`src/rtl/mem_arbiter_pkg.sv`:
```
// Shared types and constants for the two-master memory arbiter.
package mem_arbiter_pkg;

  typedef enum logic [1:0] {
    IDLE = 2'd0,
    GNT0 = 2'd1,
    GNT1 = 2'd2
  } arb_state_t;

  localparam logic [15:0] TIMEOUT_RDATA = 16'hDEAD;

endpackage

```
`src/rtl/mem_arbiter.sv`:
```
// Round-robin arbiter between the core (m0) and the DMA/loader (m1) onto one
// shared bus, with a per-transaction wait timeout and a sticky error flag.
//
//   state | meaning
//   IDLE  | no grant; sample requests and pick the next owner
//   GNT0  | m0 owns the shared bus, waiting for s_ready
//   GNT1  | m1 owns the shared bus, waiting for s_ready
module mem_arbiter
  import mem_arbiter_pkg::*;
#(
  parameter int unsigned TIMEOUT = 1023
) (
  input  logic        clk,
  input  logic        rst,

  input  logic        m0_valid,
  input  logic [1:0]  m0_wstrb,
  input  logic [15:0] m0_addr,
  input  logic [15:0] m0_wdata,
  output logic        m0_ready,
  output logic [15:0] m0_rdata,

  input  logic        m1_valid,
  input  logic [1:0]  m1_wstrb,
  input  logic [15:0] m1_addr,
  input  logic [15:0] m1_wdata,
  output logic        m1_ready,
  output logic [15:0] m1_rdata,

  output logic        s_valid,
  output logic [1:0]  s_wstrb,
  output logic [15:0] s_addr,
  output logic [15:0] s_wdata,
  input  logic        s_ready,
  input  logic [15:0] s_rdata,

  input  logic        err_clr,
  output logic        err,
  output logic        err_master
);

  localparam logic [15:0] WAIT_LAST = 16'(TIMEOUT - 1);

  arb_state_t  state;
  arb_state_t  state_nxt;
  logic [15:0] wait_cnt;
  logic        last_gnt;
  logic        err_q;
  logic        err_master_q;

  logic        granted;
  logic        cur_idx;
  logic        sel_valid;
  logic        done;
  logic        timeout;

  always_comb begin
    granted   = (state == GNT0) || (state == GNT1);
    cur_idx   = (state == GNT1);
    sel_valid = cur_idx ? m1_valid : m0_valid;
    done      = granted && sel_valid && s_ready;
    timeout   = granted && sel_valid && !s_ready && (wait_cnt == WAIT_LAST);
  end

  // On a tie, grant whichever master was not served last.
  always_comb begin
    state_nxt = IDLE;
    case (state)
      IDLE: begin
        if (m0_valid && m1_valid) state_nxt = last_gnt ? GNT0 : GNT1;
        else if (m0_valid)        state_nxt = GNT0;
        else if (m1_valid)        state_nxt = GNT1;
        else                      state_nxt = IDLE;
      end
      GNT0, GNT1: begin
        if (!sel_valid || done || timeout) state_nxt = IDLE;
        else                               state_nxt = state;
      end
      default: state_nxt = IDLE;
    endcase
  end

  always_ff @(posedge clk) begin
    if (rst) begin
      state        <= IDLE;
      wait_cnt     <= 16'd0;
      last_gnt     <= 1'b1;
      err_q        <= 1'b0;
      err_master_q <= 1'b0;
    end else begin
      state <= state_nxt;

      if (!granted)      wait_cnt <= 16'd0;
      else if (!s_ready) wait_cnt <= wait_cnt + 16'd1;

      if (done || timeout) last_gnt <= cur_idx;

      // A timeout in the same cycle as err_clr keeps the flag set.
      if (timeout) begin
        err_q        <= 1'b1;
        err_master_q <= cur_idx;
      end else if (err_clr) begin
        err_q <= 1'b0;
      end
    end
  end

  // Outputs are held at zero while rst is asserted so an abandoned grant
  // never leaks a request or a ready pulse.
  always_comb begin
    s_valid  = 1'b0;
    s_wstrb  = 2'b00;
    s_addr   = 16'h0;
    s_wdata  = 16'h0;
    m0_ready = 1'b0;
    m0_rdata = 16'h0;
    m1_ready = 1'b0;
    m1_rdata = 16'h0;
    if (!rst) begin
      case (state)
        GNT0: begin
          s_valid  = m0_valid && !timeout;
          s_wstrb  = m0_wstrb;
          s_addr   = m0_addr;
          s_wdata  = m0_wdata;
          m0_ready = done || timeout;
          m0_rdata = timeout ? TIMEOUT_RDATA : s_rdata;
        end
        GNT1: begin
          s_valid  = m1_valid && !timeout;
          s_wstrb  = m1_wstrb;
          s_addr   = m1_addr;
          s_wdata  = m1_wdata;
          m1_ready = done || timeout;
          m1_rdata = timeout ? TIMEOUT_RDATA : s_rdata;
        end
        default: ;
      endcase
    end
  end

  assign err        = err_q && !rst;
  assign err_master = err_master_q && !rst;

endmodule

```
`config.mk`:
```
export PLATFORM = asap7
export DESIGN_NAME = mem_arbiter
export DESIGN_NICKNAME = d
export VERILOG_FILES = /design/src/rtl/mem_arbiter_pkg.sv /design/src/rtl/mem_arbiter.sv
export SDC_FILE = /design/constraint.sdc
export NUM_CORES = 1
export LEC_CHECK = 0
export BUFFER_PORTS_ARGS = -buffer_cell BUFx2_ASAP7_75t_R
export CORE_ASPECT_RATIO = 1.4
export CORE_UTILIZATION = 36
export CORNER = BC
export CTS_CLUSTER_DIAMETER = 50
export DETAILED_ROUTE_END_ITERATION = 10
export MAX_ROUTING_LAYER = M5
export PLACE_DENSITY = 0.74
export SYNTH_ARGS = -nofsm -noshare
export SYNTH_HDL_FRONTEND = slang
export SYNTH_SLANG_ARGS = --single-unit
```
`constraint.sdc`:
```
# times in ps, capacitances in fF
create_clock -name clk -period 200 [get_ports clk]
set_clock_uncertainty 15 [all_clocks]
set_input_delay 0 -clock clk [delete_from_list [all_inputs] [get_ports clk]]
set_output_delay 0 -clock clk [all_outputs]
set_load 1 [all_outputs]
```
Word-level counts from Yosys, hierarchy flattened --
Cells that the tools add are included.
Operators by class: mux-type cells 26, $add $sub $neg 1, bitwise logic cells 1, reduce and logical (&&, ||, !) cells 21, eq/ne operators 4
Operator list (number):
- 2-to-1 mux 16 bit | 7
- case mux 16 bit (2 select lines) | 2
- adder 16 x 1 -> 16 bit, second input constant | 1
- == test 16 x 10 -> 1 bit, second input constant | 1
- 2-to-1 mux 2 bit | 6
- logical AND 1 bit | 9
- 2-to-1 mux 1 bit | 8
- case mux 2 bit (2 select lines) | 2
- zero test 1 bit | 4
- logical OR 1 bit | 4
- OR reduction 2 bit | 2
- == test 2 x 1 -> 1 bit, second input constant | 1
- == test 2 bit, second input constant | 1
- zero test 2 bit | 1
- != test 2 bit, second input constant | 1
- case mux 1 bit (2 select lines) | 1
- nonzero test 2 bit | 1
- inverter 1 bit | 1
Storage, ports and cells: bits of input ports 90, output and inout port bits 71, register bits 21, word-level logic and storage cells 58

Longest topological paths before layout --
Gate-level depths: netlist of the first run.
depth in word-level cells 9, depth in mapped cells 7

Worst setup path before layout of the first run --
OpenSTA, ideal clock, no wires.
kind register to register, start register wait_cnt[1], end register wait_cnt[15], period minus slack after synthesis 223.2 ps, stages on the path, launching flop included 7, setup time 14.9 ps, required time 170.1 ps, buffers on the path 1, path slack -23.2 ps, arrival time 193.3 ps, cells stage by stage DFFHQNx1 > OR5x1 > BUFx3 > OR4x2 > OR3x1 > XOR2x2 > AND2x4
Between the ends: cells in the longest elaborated chain, start to end 1
Ends and longest elaborated chain:
- from (decl) | RTL line mem_arbiter.sv:46 | logic [15:0] wait_cnt;
- from (signal assigned) | RTL line mem_arbiter.sv:94 | else if (!s_ready) wait_cnt <= wait_cnt + 16'd1;
- adder 16 x 1 -> 16 bit | RTL line mem_arbiter.sv:94
No other way between the ends. A chain may end at the register's enable or synchronous reset.

Worst setup path in the final report of the first run --
start register wait_cnt[12], end output s_valid
Between the ends: cells in the longest elaborated chain, start to end 6, elaborated cells between the ends (all ways) 7, classes of those cells eq/ne: 1; mux: 2; reduce/logical: 4
Ends and longest elaborated chain:
- == test 16 x 10 -> 1 bit * | RTL line mem_arbiter.sv:62 | timeout = granted && sel_valid && !s_ready && (wait_cnt == WAIT_LAST);
- logical AND 1 bit * | RTL line mem_arbiter.sv:62
- zero test 1 bit * | RTL line mem_arbiter.sv:122, mem_arbiter.sv:130
- logical AND 1 bit (on tied branches) | RTL line mem_arbiter.sv:130, mem_arbiter.sv:122
- case mux 1 bit (2 select lines) * | RTL line mem_arbiter.sv:120 | case (state)
- 2-to-1 mux 1 bit * | RTL line mem_arbiter.sv:119 | if (!rst) begin
- to (decl) | RTL line mem_arbiter.sv:30 | output logic s_valid,
Every way passes the cells marked *; elsewhere a longest branch is shown, timed or not.

==> impl.org, run 1 <==
** Placed design
- Area of placed instances :: 37.7 µm²
- Worst slack at placement :: -5.63 ps
- Routability cong. :: 0.659
- Detailed placement HPWL :: 722 µm
- Port Buffer Count :: 160

** Timing
- Final Hold Vio Count :: 0
- Headroom to the max-slew limit came out at 80.7%.
- Setup violations remaining at the end of the flow were counted as 71.
- Tightest Pin Transition :: 61.8 ps
- Setup repair after global routing could not meet its margin everywhere.
- After layout, the worst path uses 112% of the clock period.
- Summed negative setup slack over all endpoints :: -906 ps
- The worst path in the final design needs a cycle of 225 ps, including I/O delays and setup.
- Final setup margin :: -24.9 ps
- The max-slew violation count is 0.
- Fmax :: ~4.4 GHz

** CTS
- Clock root buffer master :: BUFx2_ASAP7_75t_R
- Htree depth :: 1
- Counting the buffers created by CTS gives 3.
- Clock-pin slew was measured on the worst setup and hold paths at roughly 28 ps.
- Clock tree synthesis found a total of 21 sinks.
- TritonCTS built the clock tree.
- Clock insertion delay at the later pin of the skew report :: approximately 36 ps
- The clock passes through at most 2 buffers.

** Die
- The die covers 100 µm².
- For this configuration, the core starts out at a cell density of 37.5%.
- The floorplan step set the die width to 8.76 µm.
- Number of top-level pins :: 161
- The core region is 61.5 µm².
- The floorplan has 34 rows.
- The floorplan step set the die height to 11.5 µm.

** Logic synthesis
- The most used flip-flop cell after synthesis is DFFHQNx1_ASAP7_75t_R.
- After synthesis, the share of flip-flops with an asynchronous set or reset is 0%.
- Avg Inst Size Synth :: 0.118 µm²
- Main area contributors after synthesis :: DFFHQNx1_ASAP7_75t_R 27%, AO32x1_ASAP7_75t_R 17%, OA21x2_ASAP7_75t_R 11%
- Synthesized net count :: 285
- Post-Syn Instances :: ~200
- Of the post-synthesis cell area, the dominant cell type holds 26.6%.
- Yosys warning count :: 1
- DFFHQNx1_ASAP7_75t_R takes more of the synthesized area than any other cell.
- Count of distinct cell types in the synthesized netlist :: 28
- Register bit total from synthesis :: 21
- After synthesis, flip-flops and latches occupy 26.6% of the total area.
- Post-Synthesis Cell Area :: between 20 and 25 µm²

** Routing
- Violation count after the first detailed-route iteration :: 106
- Routed length on M3 :: 458 µm
- Count of TritonRoute iterations in the first routing pass :: 4
- DRT Wirelength :: 986 µm
- Residual DRC :: 0
- Residual antenna-violating net count after detailed routing :: 0
- After detailed routing, the average wire length per cell comes to 2.08 µm.
- Detailed routing placed a total of 160 µm of wire on M4.
- Summing over every cut layer, the via total after detailed routing is just over 3,000.
- After detailed routing, the wire length on M2 is roughly 320 µm.
- Using the TritonRoute via totals, the vias-per-cell ratio works out to 6.54.

** Cells and area
- Cells with a size suffix above 1 make up slightly below 70% of the layout.
- Cells fill 70.3% of the core in the end.
- FF/Latch Area :: 6.12 µm²
- The library cells used most frequently in the layout, excluding fill and tap cells, are 145 x BUFx2_ASAP7_75t_R, 70 x BUFx3_ASAP7_75t_R, 34 x AO32x1_ASAP7_75t_R.
- In the final design database the tool counted 498 nets.
- Multi-input logic area :: roughly 16 µm²
- After filler insertion, the fill cell instance count of the layout stands at 329.
- The number of antenna diodes in the final layout is 0.
- The finished cells cover between 40 and 50 µm².
- Syn-to-layout area delta :: 87.5%
- The library cell used most frequently in the layout, excluding fill and tap cells, is BUFx2_ASAP7_75t_R.

** Setup path
- Required time of the worst setup path :: around 190 ps
- STA classifies the critical path startpoint as a register.
- Maximum fanout along the worst path :: 5
- Critical path class :: reg2out
- The worst setup path is captured at a primary output.
- Data on the critical path arrives at its endpoint at 210 ps.

** GRT
- Global routing finished with a remaining overflow of 0.
- Global routing used 15.1% of the available tracks.
- The first global-routing pass estimated ~1500 µm of wire.
- Via count of the first global-routing pass :: 2,799
- Largest net degree at the start of global routing :: 37

** Power
- Summed over all cells, the static leakage comes to 0.0339 µW.
- VDD sags by at most 3.44 mV.
- P per Cell Area :: 9240 nW/µm²

** Flow run
- The tool flagged a number of max-cap violations equal to 0.

** Min path
- The min-delay analysis places its worst path in the category in2reg.

** Status
- Violated checks :: setup timing
- The flow ran to the end, but the final reports show violations.
## path summary, 6_finish.rpt
path	slack (ps)	cells after the start	end	start
setup / recovery	-25	6	s_valid	wait_cnt[12]
hold / removal	2	5	state[1]	m1_valid
setup reg to reg	-7	6	wait_cnt[15]	wait_cnt[4]
hold reg to reg	25	1	last_gnt	last_gnt
## report_power, final
| group | switching [µW] | internal, µW | total [µW] |
|---|---|---|---|
| Sequential | 1.46 | 159 | 161 |
| Combinational | 53.3 | 80.8 | 134 |
| Clock | 49.8 | 54.2 | 104 |
## worst max-delay path: stages, from the launching register on
cell                  delay, ps
DFFHQNx1_ASAP7_75t_R         47
AND4x1_ASAP7_75t_R           25
AND5x1_ASAP7_75t_R           29
BUFx3_ASAP7_75t_R            19
NAND3x2_ASAP7_75t_R          12
OA211x2_ASAP7_75t_R          28
BUFx3_ASAP7_75t_R            14
## final cells by class
cell class,instances,area share [%]
clock buffer,4,1.05
inverter,8,0.810
tap,68,4.59
timing repair buffer,226,42.9
multi-input combinational,148,36.5
sequential,21,14.2
## registers in the layout, summed over array words and instances (netlist names)
| register | cells |
|---|---|
| state | 2 |
| err_q | 1 |
| last_gnt | 1 |
| wait_cnt | 16 |
| err_master_q | 1 |
## cells in the mapped netlist (4+ instances only)
| master | instances |
|---|---|
| NOR2x1_ASAP7_75t_R | 5 |
| OA21x2_ASAP7_75t_R | 25 |
| DFFHQNx1_ASAP7_75t_R | 21 |
| AO32x1_ASAP7_75t_R | 34 |
| INVx1_ASAP7_75t_R | 8 |
| BUFx2_ASAP7_75t_R | 18 |
| OR2x2_ASAP7_75t_R | 5 |
| OR3x1_ASAP7_75t_R | 5 |
| AND2x2_ASAP7_75t_R | 5 |
| NAND2x1_ASAP7_75t_R | 11 |
| AND3x1_ASAP7_75t_R | 28 |
| AND4x1_ASAP7_75t_R | 4 |
## what timing repair did
action	CTS	global route
setup buffers	10	5
hold buffers	16	0
gates cloned	9	0
setup endpoints to repair	71	75
resized for setup	61	3
endpoints found under the hold margin	8	0
pin swaps	22	9
## logic make-up (layout without fill, tap and decap cells)
family / count (synthesis) / after routing / synth area share [%]
xor+xnor: 3 / 3 / 2.09
simple gates: 74 / 76 / 30.1
buf+inv: 28 / 238 / 8.23
compound gates: 69 / 69 / 33.0
flops: 21 / 21 / 26.6
## routing by layer
metal	vias to the layer above	track usage, %	share of wire [%]
M2	1526	24.0	32
M7	-	-	0
M5	0	2.94	5.1
M4	64	5.01	16
M6	0	-	0
M1	1178	-	-
M3	337	24.1	46
## metrics by stage
stage / total power, µW / std cells / hold slack, ps
after floorplan: 218 / 195 / -14.9
after global placement: 279 / 431 / 1.52
after detailed placement: 280 / 431 / 1.43
after CTS: 398 / 470 / 1.51
after global routing: 407 / 475 / 1.27
final: 399 / 475 / 1.80
No activity file was read; power rests on OpenSTA's default activity.
==> inputs of run 2 (changes only) <==
HOLD_SLACK_MARGIN = 2.0   (was not set)
==> run 2 against run 1 <==
Effect of this change: the flow still finishes with violations (setup timing); fmax about the same; wire length increased by 1.0%; worst hold slack improved by 3.1 ps; via count increased by 0.32%; register-to-register slack about the same; total power increased by 0.29%; non-clock buffer count increased by 1; core utilization increased by 0.12 points; flip-flop and latch count unchanged; critical endpoint unchanged; highest routed layer unchanged; global-route usage increased by 0.064 points; worst setup slack got worse by 0.092 ps.
==> impl.org, run 2 (synthesis gave the netlist of run 1 again) <==
** Routing
- For this run, design rule violations remaining after detail routing come to 0.
- The detailed router placed 3,115 vias in this run.
- Count of TritonRoute iterations in the first routing pass :: 4
- Via density per instance :: 6.54
- Wire per inst :: 2.09 µm
- The count of nets left with antenna violations once routing finished came out at 0.
- Violation count after the first detailed-route iteration :: between 80 and 90
- DRT Wirelength :: approximately 1000 µm

** CTS
- Num Clock Sinks :: 21
- Clock insertion delay at the later pin of the skew report :: about 36 ps
- CTS tree :: done
- The clock passes through at most 2 buffers.
- Htree depth :: 1
- In this run the clock root is driven by a BUFx2_ASAP7_75t_R.
- Clock-pin slew was measured on the worst setup and hold paths at between 20 and 30 ps.
- Buffers inserted during clock tree synthesis total 3.

** Cells and area
- Number of flip-flops under the largest register name :: 16
- The library cells used most frequently in the layout, excluding fill and tap cells, are 146 x BUFx2_ASAP7_75t_R, 70 x BUFx3_ASAP7_75t_R, 34 x AO32x1_ASAP7_75t_R.
- Layout cell share with drive strength beyond 1 :: 69.4%
- Largest registers in the final layout :: wait_cnt x16, state x2
- Antenna diode instance count :: 0
- From synthesis to final layout, the design area changed by 87.9%.
- Final net count :: 499
- wait_cnt holds more flip-flops than any other register.
- The library cell used most frequently in the layout, excluding fill and tap cells, is BUFx2_ASAP7_75t_R.

** Setup path
- Start point of the critical path :: wait_cnt[12]
- Most frequent CP cell :: BUFx3_ASAP7_75t_R
- In this run the critical register-to-register path is launched from wait_cnt[6].
- The worst register-to-register path ends at wait_cnt[15].
- Data arrives at the worst endpoint at 210 ps.
- The critical path is of the reg2out type.
- Max incr delay on CP :: ~47 ps
- For the worst setup path, the data required time is roughly 190 ps.
- The largest individual stage delay along the critical path comes from the cell DFFHQNx1_ASAP7_75t_R.
- For the worst flop-to-flop path, the logic depth is 6.
- Cells along the critical path :: AND4x1 > AND5x1 > BUFx3 > NAND3x2 > OA211x2 > BUFx3
- Worst setup path end :: s_valid
- The worst setup path is captured at a primary output.
- Type of element launching the critical path :: register
- Setup slack on the worst reg-to-reg path comes out at -8 ps.
- Along the worst path, the maximum fanout reaches 5.

** Die
- Core box area :: around 61 µm²
- The die is 11.5 µm tall.
- For this configuration, the core starts out at a cell density of 37.5%.
- Die Outline Area :: ~100 µm²
- Horizontal die dimension :: between 8 and 9 µm
- Row count :: 34
- Number of top-level pins :: 161

** Timing
- At the pin with the least slew margin, the transition time is 62.4 ps.
- The final hold violation count is 0.
- Final setup vio count :: 71
- Hold timing on the final database bottoms out at a slack of around 5 ps.
- The smallest clock period supported by the final layout is computed as 225 ps.
- Setup repair after global routing could not meet its margin everywhere.
- Final setup margin :: -25.0 ps
- Worst slew margin relative to its limit :: 80.5%
- Count of final max-slew check failures :: 0
- Fmax :: 4.44 GHz
- The worst path uses 112% of the clock period.

** Power
- P per Cell Area :: a little over 9000 nW/µm²
- The share of total power dissipated in sequential elements is 40.2%.
- Net Sw Frac :: 26.3%
- Combinational share of power :: 33.7%
- Cell leakage power :: 0.0339 µW
- Across the VDD grid, the largest voltage drop is 3.44 mV.
- In this run, the clock network consumes roughly a quarter of the power.
- Cell internal power was estimated by the tool at 295 µW.
- In this run the power spent charging and discharging nets is about 110 µW.

** GRT
- For this run, the total global-route usage over all layers was measured as 15.1%.
- Busiest layer in global routing :: M2
- Global routing usage on M3 :: 24.1%
- First-pass GRT wire length :: 1510 µm
- In the global route stage, M2 resource usage came out at 24.2%.
- Global-route congestion overflow total :: 0
- Via count of the first global-routing pass :: 2,794
- M4 Resource Use GR :: 4.97%
- Largest net degree at the start of global routing :: 37

** Status
- The final reports fail on setup timing.
- The run finished, with violations left.

** Placed design
- Timing analysis after detailed placement gives a worst setup slack of -5.63 ps.
- Port Buffer Count :: 160
- The HPWL after detailed placement is approximately 720 µm.
- Routability cong. :: 0.659

** Flow run
- Across the run, the number of max-cap violations was 0.

** Min path
- HP Class :: in2reg
-- run 2: layer usage --
layer / part of all wire, % / wire [µm]
M7: 0 / 0
M6: 0 / 0
M5: 5.1 / 51
M4: 16 / 156
M3: 46 / 463
M2: 33 / 324
-- run 2: what timing repair did --
action | in CTS | in global routing
pin swaps | 22 | 9
resized for setup | 61 | 3
setup buffers | 10 | 5
setup endpoints to repair | 71 | 75
endpoints found under the hold margin | 8 | 0
cloned | 9 | 0
hold buffers | 17 | 0
-- run 2: through the flow --
step | area, µm² | cells | setup TNS (ps) | util (%) | total power, µW
after detailed placement | 37.7 | 431 | -12.0 | 61.3 | 280
after global placement | 37.7 | 431 | -8.40 | 61.3 | 279
after CTS | 42.7 | 471 | -780 | 69.4 | 398
after global routing | 43.3 | 476 | -1255 | 70.4 | 408
after floorplan | 23.0 | 195 | -34.2 | - | 218
final | 43.3 | 476 | -900 | 70.4 | 400
-- run 2: worst min path at each step --
stage          cells after the start  startpoint     endpoint
5_1_grt                            5         rst     state[1]
3_3_place_gp                       2    m0_valid     state[0]
4_1_cts                            5         rst     state[0]
2_1_floorplan                      1    m0_valid     state[0]
6_report                           6     s_ready  wait_cnt[1]
3_5_place_dp                       2    m0_valid     state[0]
-- run 2: final cells by class --
cell class	instances	area [µm²]
timing repair buffer	227	18.6
inverter	8	0.350
sequential	21	6.12
tap	68	1.98
clock buffer	4	0.452
multi-input combinational	148	15.8
fill	330	18.2
-- run 2: power by group through the flow --
stage / Clock (µW) / Combinational (µW) / Sequential [µW]
6_report: 105 / 135 / 161
5_1_grt: 107 / 139 / 161
4_1_cts: 105 / 132 / 161
3_5_place_dp: 0 / 113 / 167
3_3_place_gp: 0 / 112 / 167
2_1_floorplan: 0 / 50.0 / 168
-- run 2: worst max-delay path, delay by kind of cell (launching register included) --
family | cells | cell delay (ps)
AND/OR/NAND/NOR | 3 | 66
flip-flops | 1 | 47
buffers and inverters | 2 | 33
AO/OA/AOI/OAI | 1 | 28
==> inputs of run 3 (changes only) <==
TNS_END_PERCENT = 50   (was not set)
==> run 3 against run 2 <==
Effect of this change: final cell count did not move; worst hold slack better by 2.1 ps; core utilization about the same; sequential share of layout area barely moved; combinational power about the same; global-route usage down 0.44 points; the run still ends with setup timing unresolved; largest cell class unchanged; clock power about the same; flip-flop and latch count stayed put.
==> impl.org, run 3 (synthesis gave the netlist of run 1 again) <==
** CTS
- Clock root buffer master :: BUFx2_ASAP7_75t_R
- Number of CTS-inserted buffers :: 3
- Register clock-pin slew on the reported worst setup and hold paths :: about 29 ps
- TritonCTS built the clock tree.
- Clock latency on the worst-skew pair, taken at its later pin, is 36 ps.
- The clock net in this run drives a total of 21 sinks.
- Htree depth :: 1
- Number of buffers on the longest clock path :: 2

** Routing
- The final route contains 3,098 vias.
- In the routed layout, each cell is associated on average with a via count of 6.51.
- Wires add up to 1010 µm.
- Highest layer used for signal routing :: M5
- After detailed routing, the average wire length per cell comes to 2.12 µm.
- Once detail routing completed, the nets flagged for antenna violations numbered 0.
- The routed design uses 159 µm of M4 wire.
- Count of TritonRoute iterations in the first routing pass :: 4
- Violation count after the first detailed-route iteration :: 118
- In the final routing, the length of wire on M2 measures between 300 and 400 µm.
- Residual DRC :: 0
- Routed length on M3 :: between 400 and 500 µm

** Min path
- The worst hold path belongs to the class in2reg.
- Hold Path Cell Cnt :: 6

** Setup path
- Max incr delay on CP :: 46 ps
- Walking the worst path, the cells encountered are AND4x1 > AND5x1 > BUFx3 > NAND3x2 > OA211x2 > BUFx3.
- The worst register-to-register path has a setup slack of -7 ps.
- Most frequent CP cell :: BUFx3_ASAP7_75t_R
- Worst setup path end :: s_valid
- Type of element launching the critical path :: register
- STA puts the critical path data arrival time at 210 ps.
- The most critical setup path has its startpoint at wait_cnt[10].
- STA classifies the critical path endpoint as a primary output.
- The critical path contains buffers and inverters numbering 2 combined.
- The slowest stage of the critical path belongs to the cell DFFHQNx1_ASAP7_75t_R.
- R2r endpoint :: wait_cnt[15]
- The number of cells on the worst reg-to-reg path is 6.
- Logic depth of the worst setup path including buffers :: 6
- The startpoint identified for the worst register-to-register timing path is wait_cnt[8].
- Required time of the worst setup path :: 185 ps
- Delay-heaviest family, CP :: simple AND/OR/NAND/NOR gates
- Maximum fanout along the worst path :: 5
- The worst setup path is of the reg2out kind.

** Timing
- Once routing completed, OpenROAD measured the worst setup slack at -25.4 ps.
- Final worst path period need :: 225 ps
- The final critical path takes up 113% of the cycle.
- Setup repair after global routing could not meet its margin everywhere.
- Final hold analysis gives a worst-case slack of roughly 7.0 ps.
- At the pin with the least slew margin, the transition time is between 60 and 70 ps.
- The max-slew violation count is 0.
- Setup violations remaining at the end of the flow were counted as 48.
- Final Hold Vio Count :: 0
- Fmax :: 4.44 GHz
- In this run the tightest slew margin relative to its limit is 80.9%.

** Power
- Per report_power, the clock group accounts for 26.2% of the total.
- Cell internal pwr :: 295 µW
- Overall power of the completed layout :: between 400 and 500 µW
- Cell leakage power :: 0.0341 µW
- Peak VDD IR :: 2.86 mV
- Combinational share of power :: 33.6%
- Relative contribution of sequential cells to total power :: 40.2%
- For this design the total switching power over the nets is 105 µW.
- Net switching is 26.3% of the power.
- Power spread over the standard cell area amounts to 9240 nW/µm².

** Cells and area
- For this run, the share of the core covered by cells in the final layout is between 70% and 80%.
- FF/Latch Area :: around 6.1 µm²
- Multi-input logic area :: about 16 µm²
- Layout cell share with drive strength beyond 1 :: 69.1%
- The number of antenna diodes in the final layout is 0.
- The library cells used most frequently in the layout, excluding fill and tap cells, are 145 x BUFx2_ASAP7_75t_R, 74 x BUFx3_ASAP7_75t_R, 34 x AO32x1_ASAP7_75t_R.
- Fillers :: 306
- Register name with the most flops :: wait_cnt
- The library cell used most frequently in the layout, excluding fill and tap cells, is BUFx2_ASAP7_75t_R.
- Final std cells w/o fill :: ~480
- The register with the most flip-flops in the layout has 16 of them.
- Final net count :: 499
- Compared with the post-synthesis result, the final layout area differs by 88.0%.
- Post-route cell area :: 43.3 µm²
- Largest registers in the final layout :: wait_cnt x16, state x2

** GRT
- The first global-routing pass estimated around 1500 µm of wire.
- Largest net degree at the start of global routing :: 44
- Global routing used 14.7% of the available tracks.
- The via count of the first global-routing pass was 2,796.
- The total overflow left after global routing is 0.

** Die
- Number of top-level pins :: between 150 and 200
- After floorplanning, the core was divided into 34 placement rows.
- The die is 11.5 µm tall.
- The floorplan step defined a die boundary enclosing approximately 100 µm².
- Core box area :: 61.5 µm²
- Horizontal die dimension :: 8.76 µm
- Initial Utilization :: 37.5%

** Status
- Result of the run :: complete, but fails checks
- The checks that failed: setup timing.

** Placed design
- After detailed placement, the design holds a cell count of 430.
- The HPWL after detailed placement is about 740 µm.
- Area of placed instances :: around 38 µm²
- Port Buffer Count :: 160
- Routability-driven placement finished with a final weighted congestion of 0.658.

** Flow run
- Number of max-cap violations :: 0
==> run 3: cell count changes in the layout (fill, tap and decap cells not counted), sizes merged <==
cell / change
AND2: -1
BUF: +1
==> run 3: layout make-up <==
cell class / count / share of cell area (%)
timing repair buffer: 228 / 43.3
multi-input combinational: 147 / 36.1
sequential: 21 / 14.1
tap: 68 / 4.58
clock buffer: 4 / 1.04
inverter: 8 / 0.808
==> run 3: worst reg2reg max path, stage by stage (launching register included) <==
cell and delay, ps:
DFFHQNx1_ASAP7_75t_R 42, BUFx3_ASAP7_75t_R 16, OR4x1_ASAP7_75t_R 30, OR4x2_ASAP7_75t_R 31, OR3x1_ASAP7_75t_R 25, XOR2x2_ASAP7_75t_R 26
AND2x4_ASAP7_75t_R 13
==> run 3: layer usage <==
layer	up-vias	track usage [%]
M6	0	-
M3	308	23.4
M7	-	-
M5	0	4.51
M2	1537	21.4
M1	1179	-
M4	74	5.66
==> run 3: power by group through the flow <==
stage / logic, µW / registers, µW / clock network [µW]
2_1_floorplan: 50.0 / 168 / 0
3_3_place_gp: 113 / 167 / 0
3_5_place_dp: 113 / 167 / 0
4_1_cts: 127 / 161 / 106
5_1_grt: 139 / 161 / 109
6_report: 135 / 161 / 105
==> run 3: repair_timing <==
action / 4_1_cts / 5_1_grt
endpoints found under the setup margin: 73 / 77
endpoints found under the hold margin: 8 / 0
cloned: 4 / 3
setup buffers: 11 / 6
gates resized for setup: 49 / 11
pin swaps: 19 / 15
hold buffers: 18 / 0
==> run 3: metrics by stage <==
stage | setup WS, ps | setup TNS (ps)
global placement | -4.97 | -8.78
global route | -32.7 | -1157
floorplan | -21.8 | -34.7
finish | -25.4 | -824
CTS | -25.6 | -720
detailed placement | -6.55 | -15.1
==> run 3: worst min-delay path by stage <==
stage / start / end
final: rst / err_q
after global routing: s_ready / wait_cnt[1]
after CTS: s_ready / wait_cnt[1]
after detailed placement: m0_valid / state[0]
after global placement: m0_valid / state[0]
after floorplan: m0_valid / state[0]
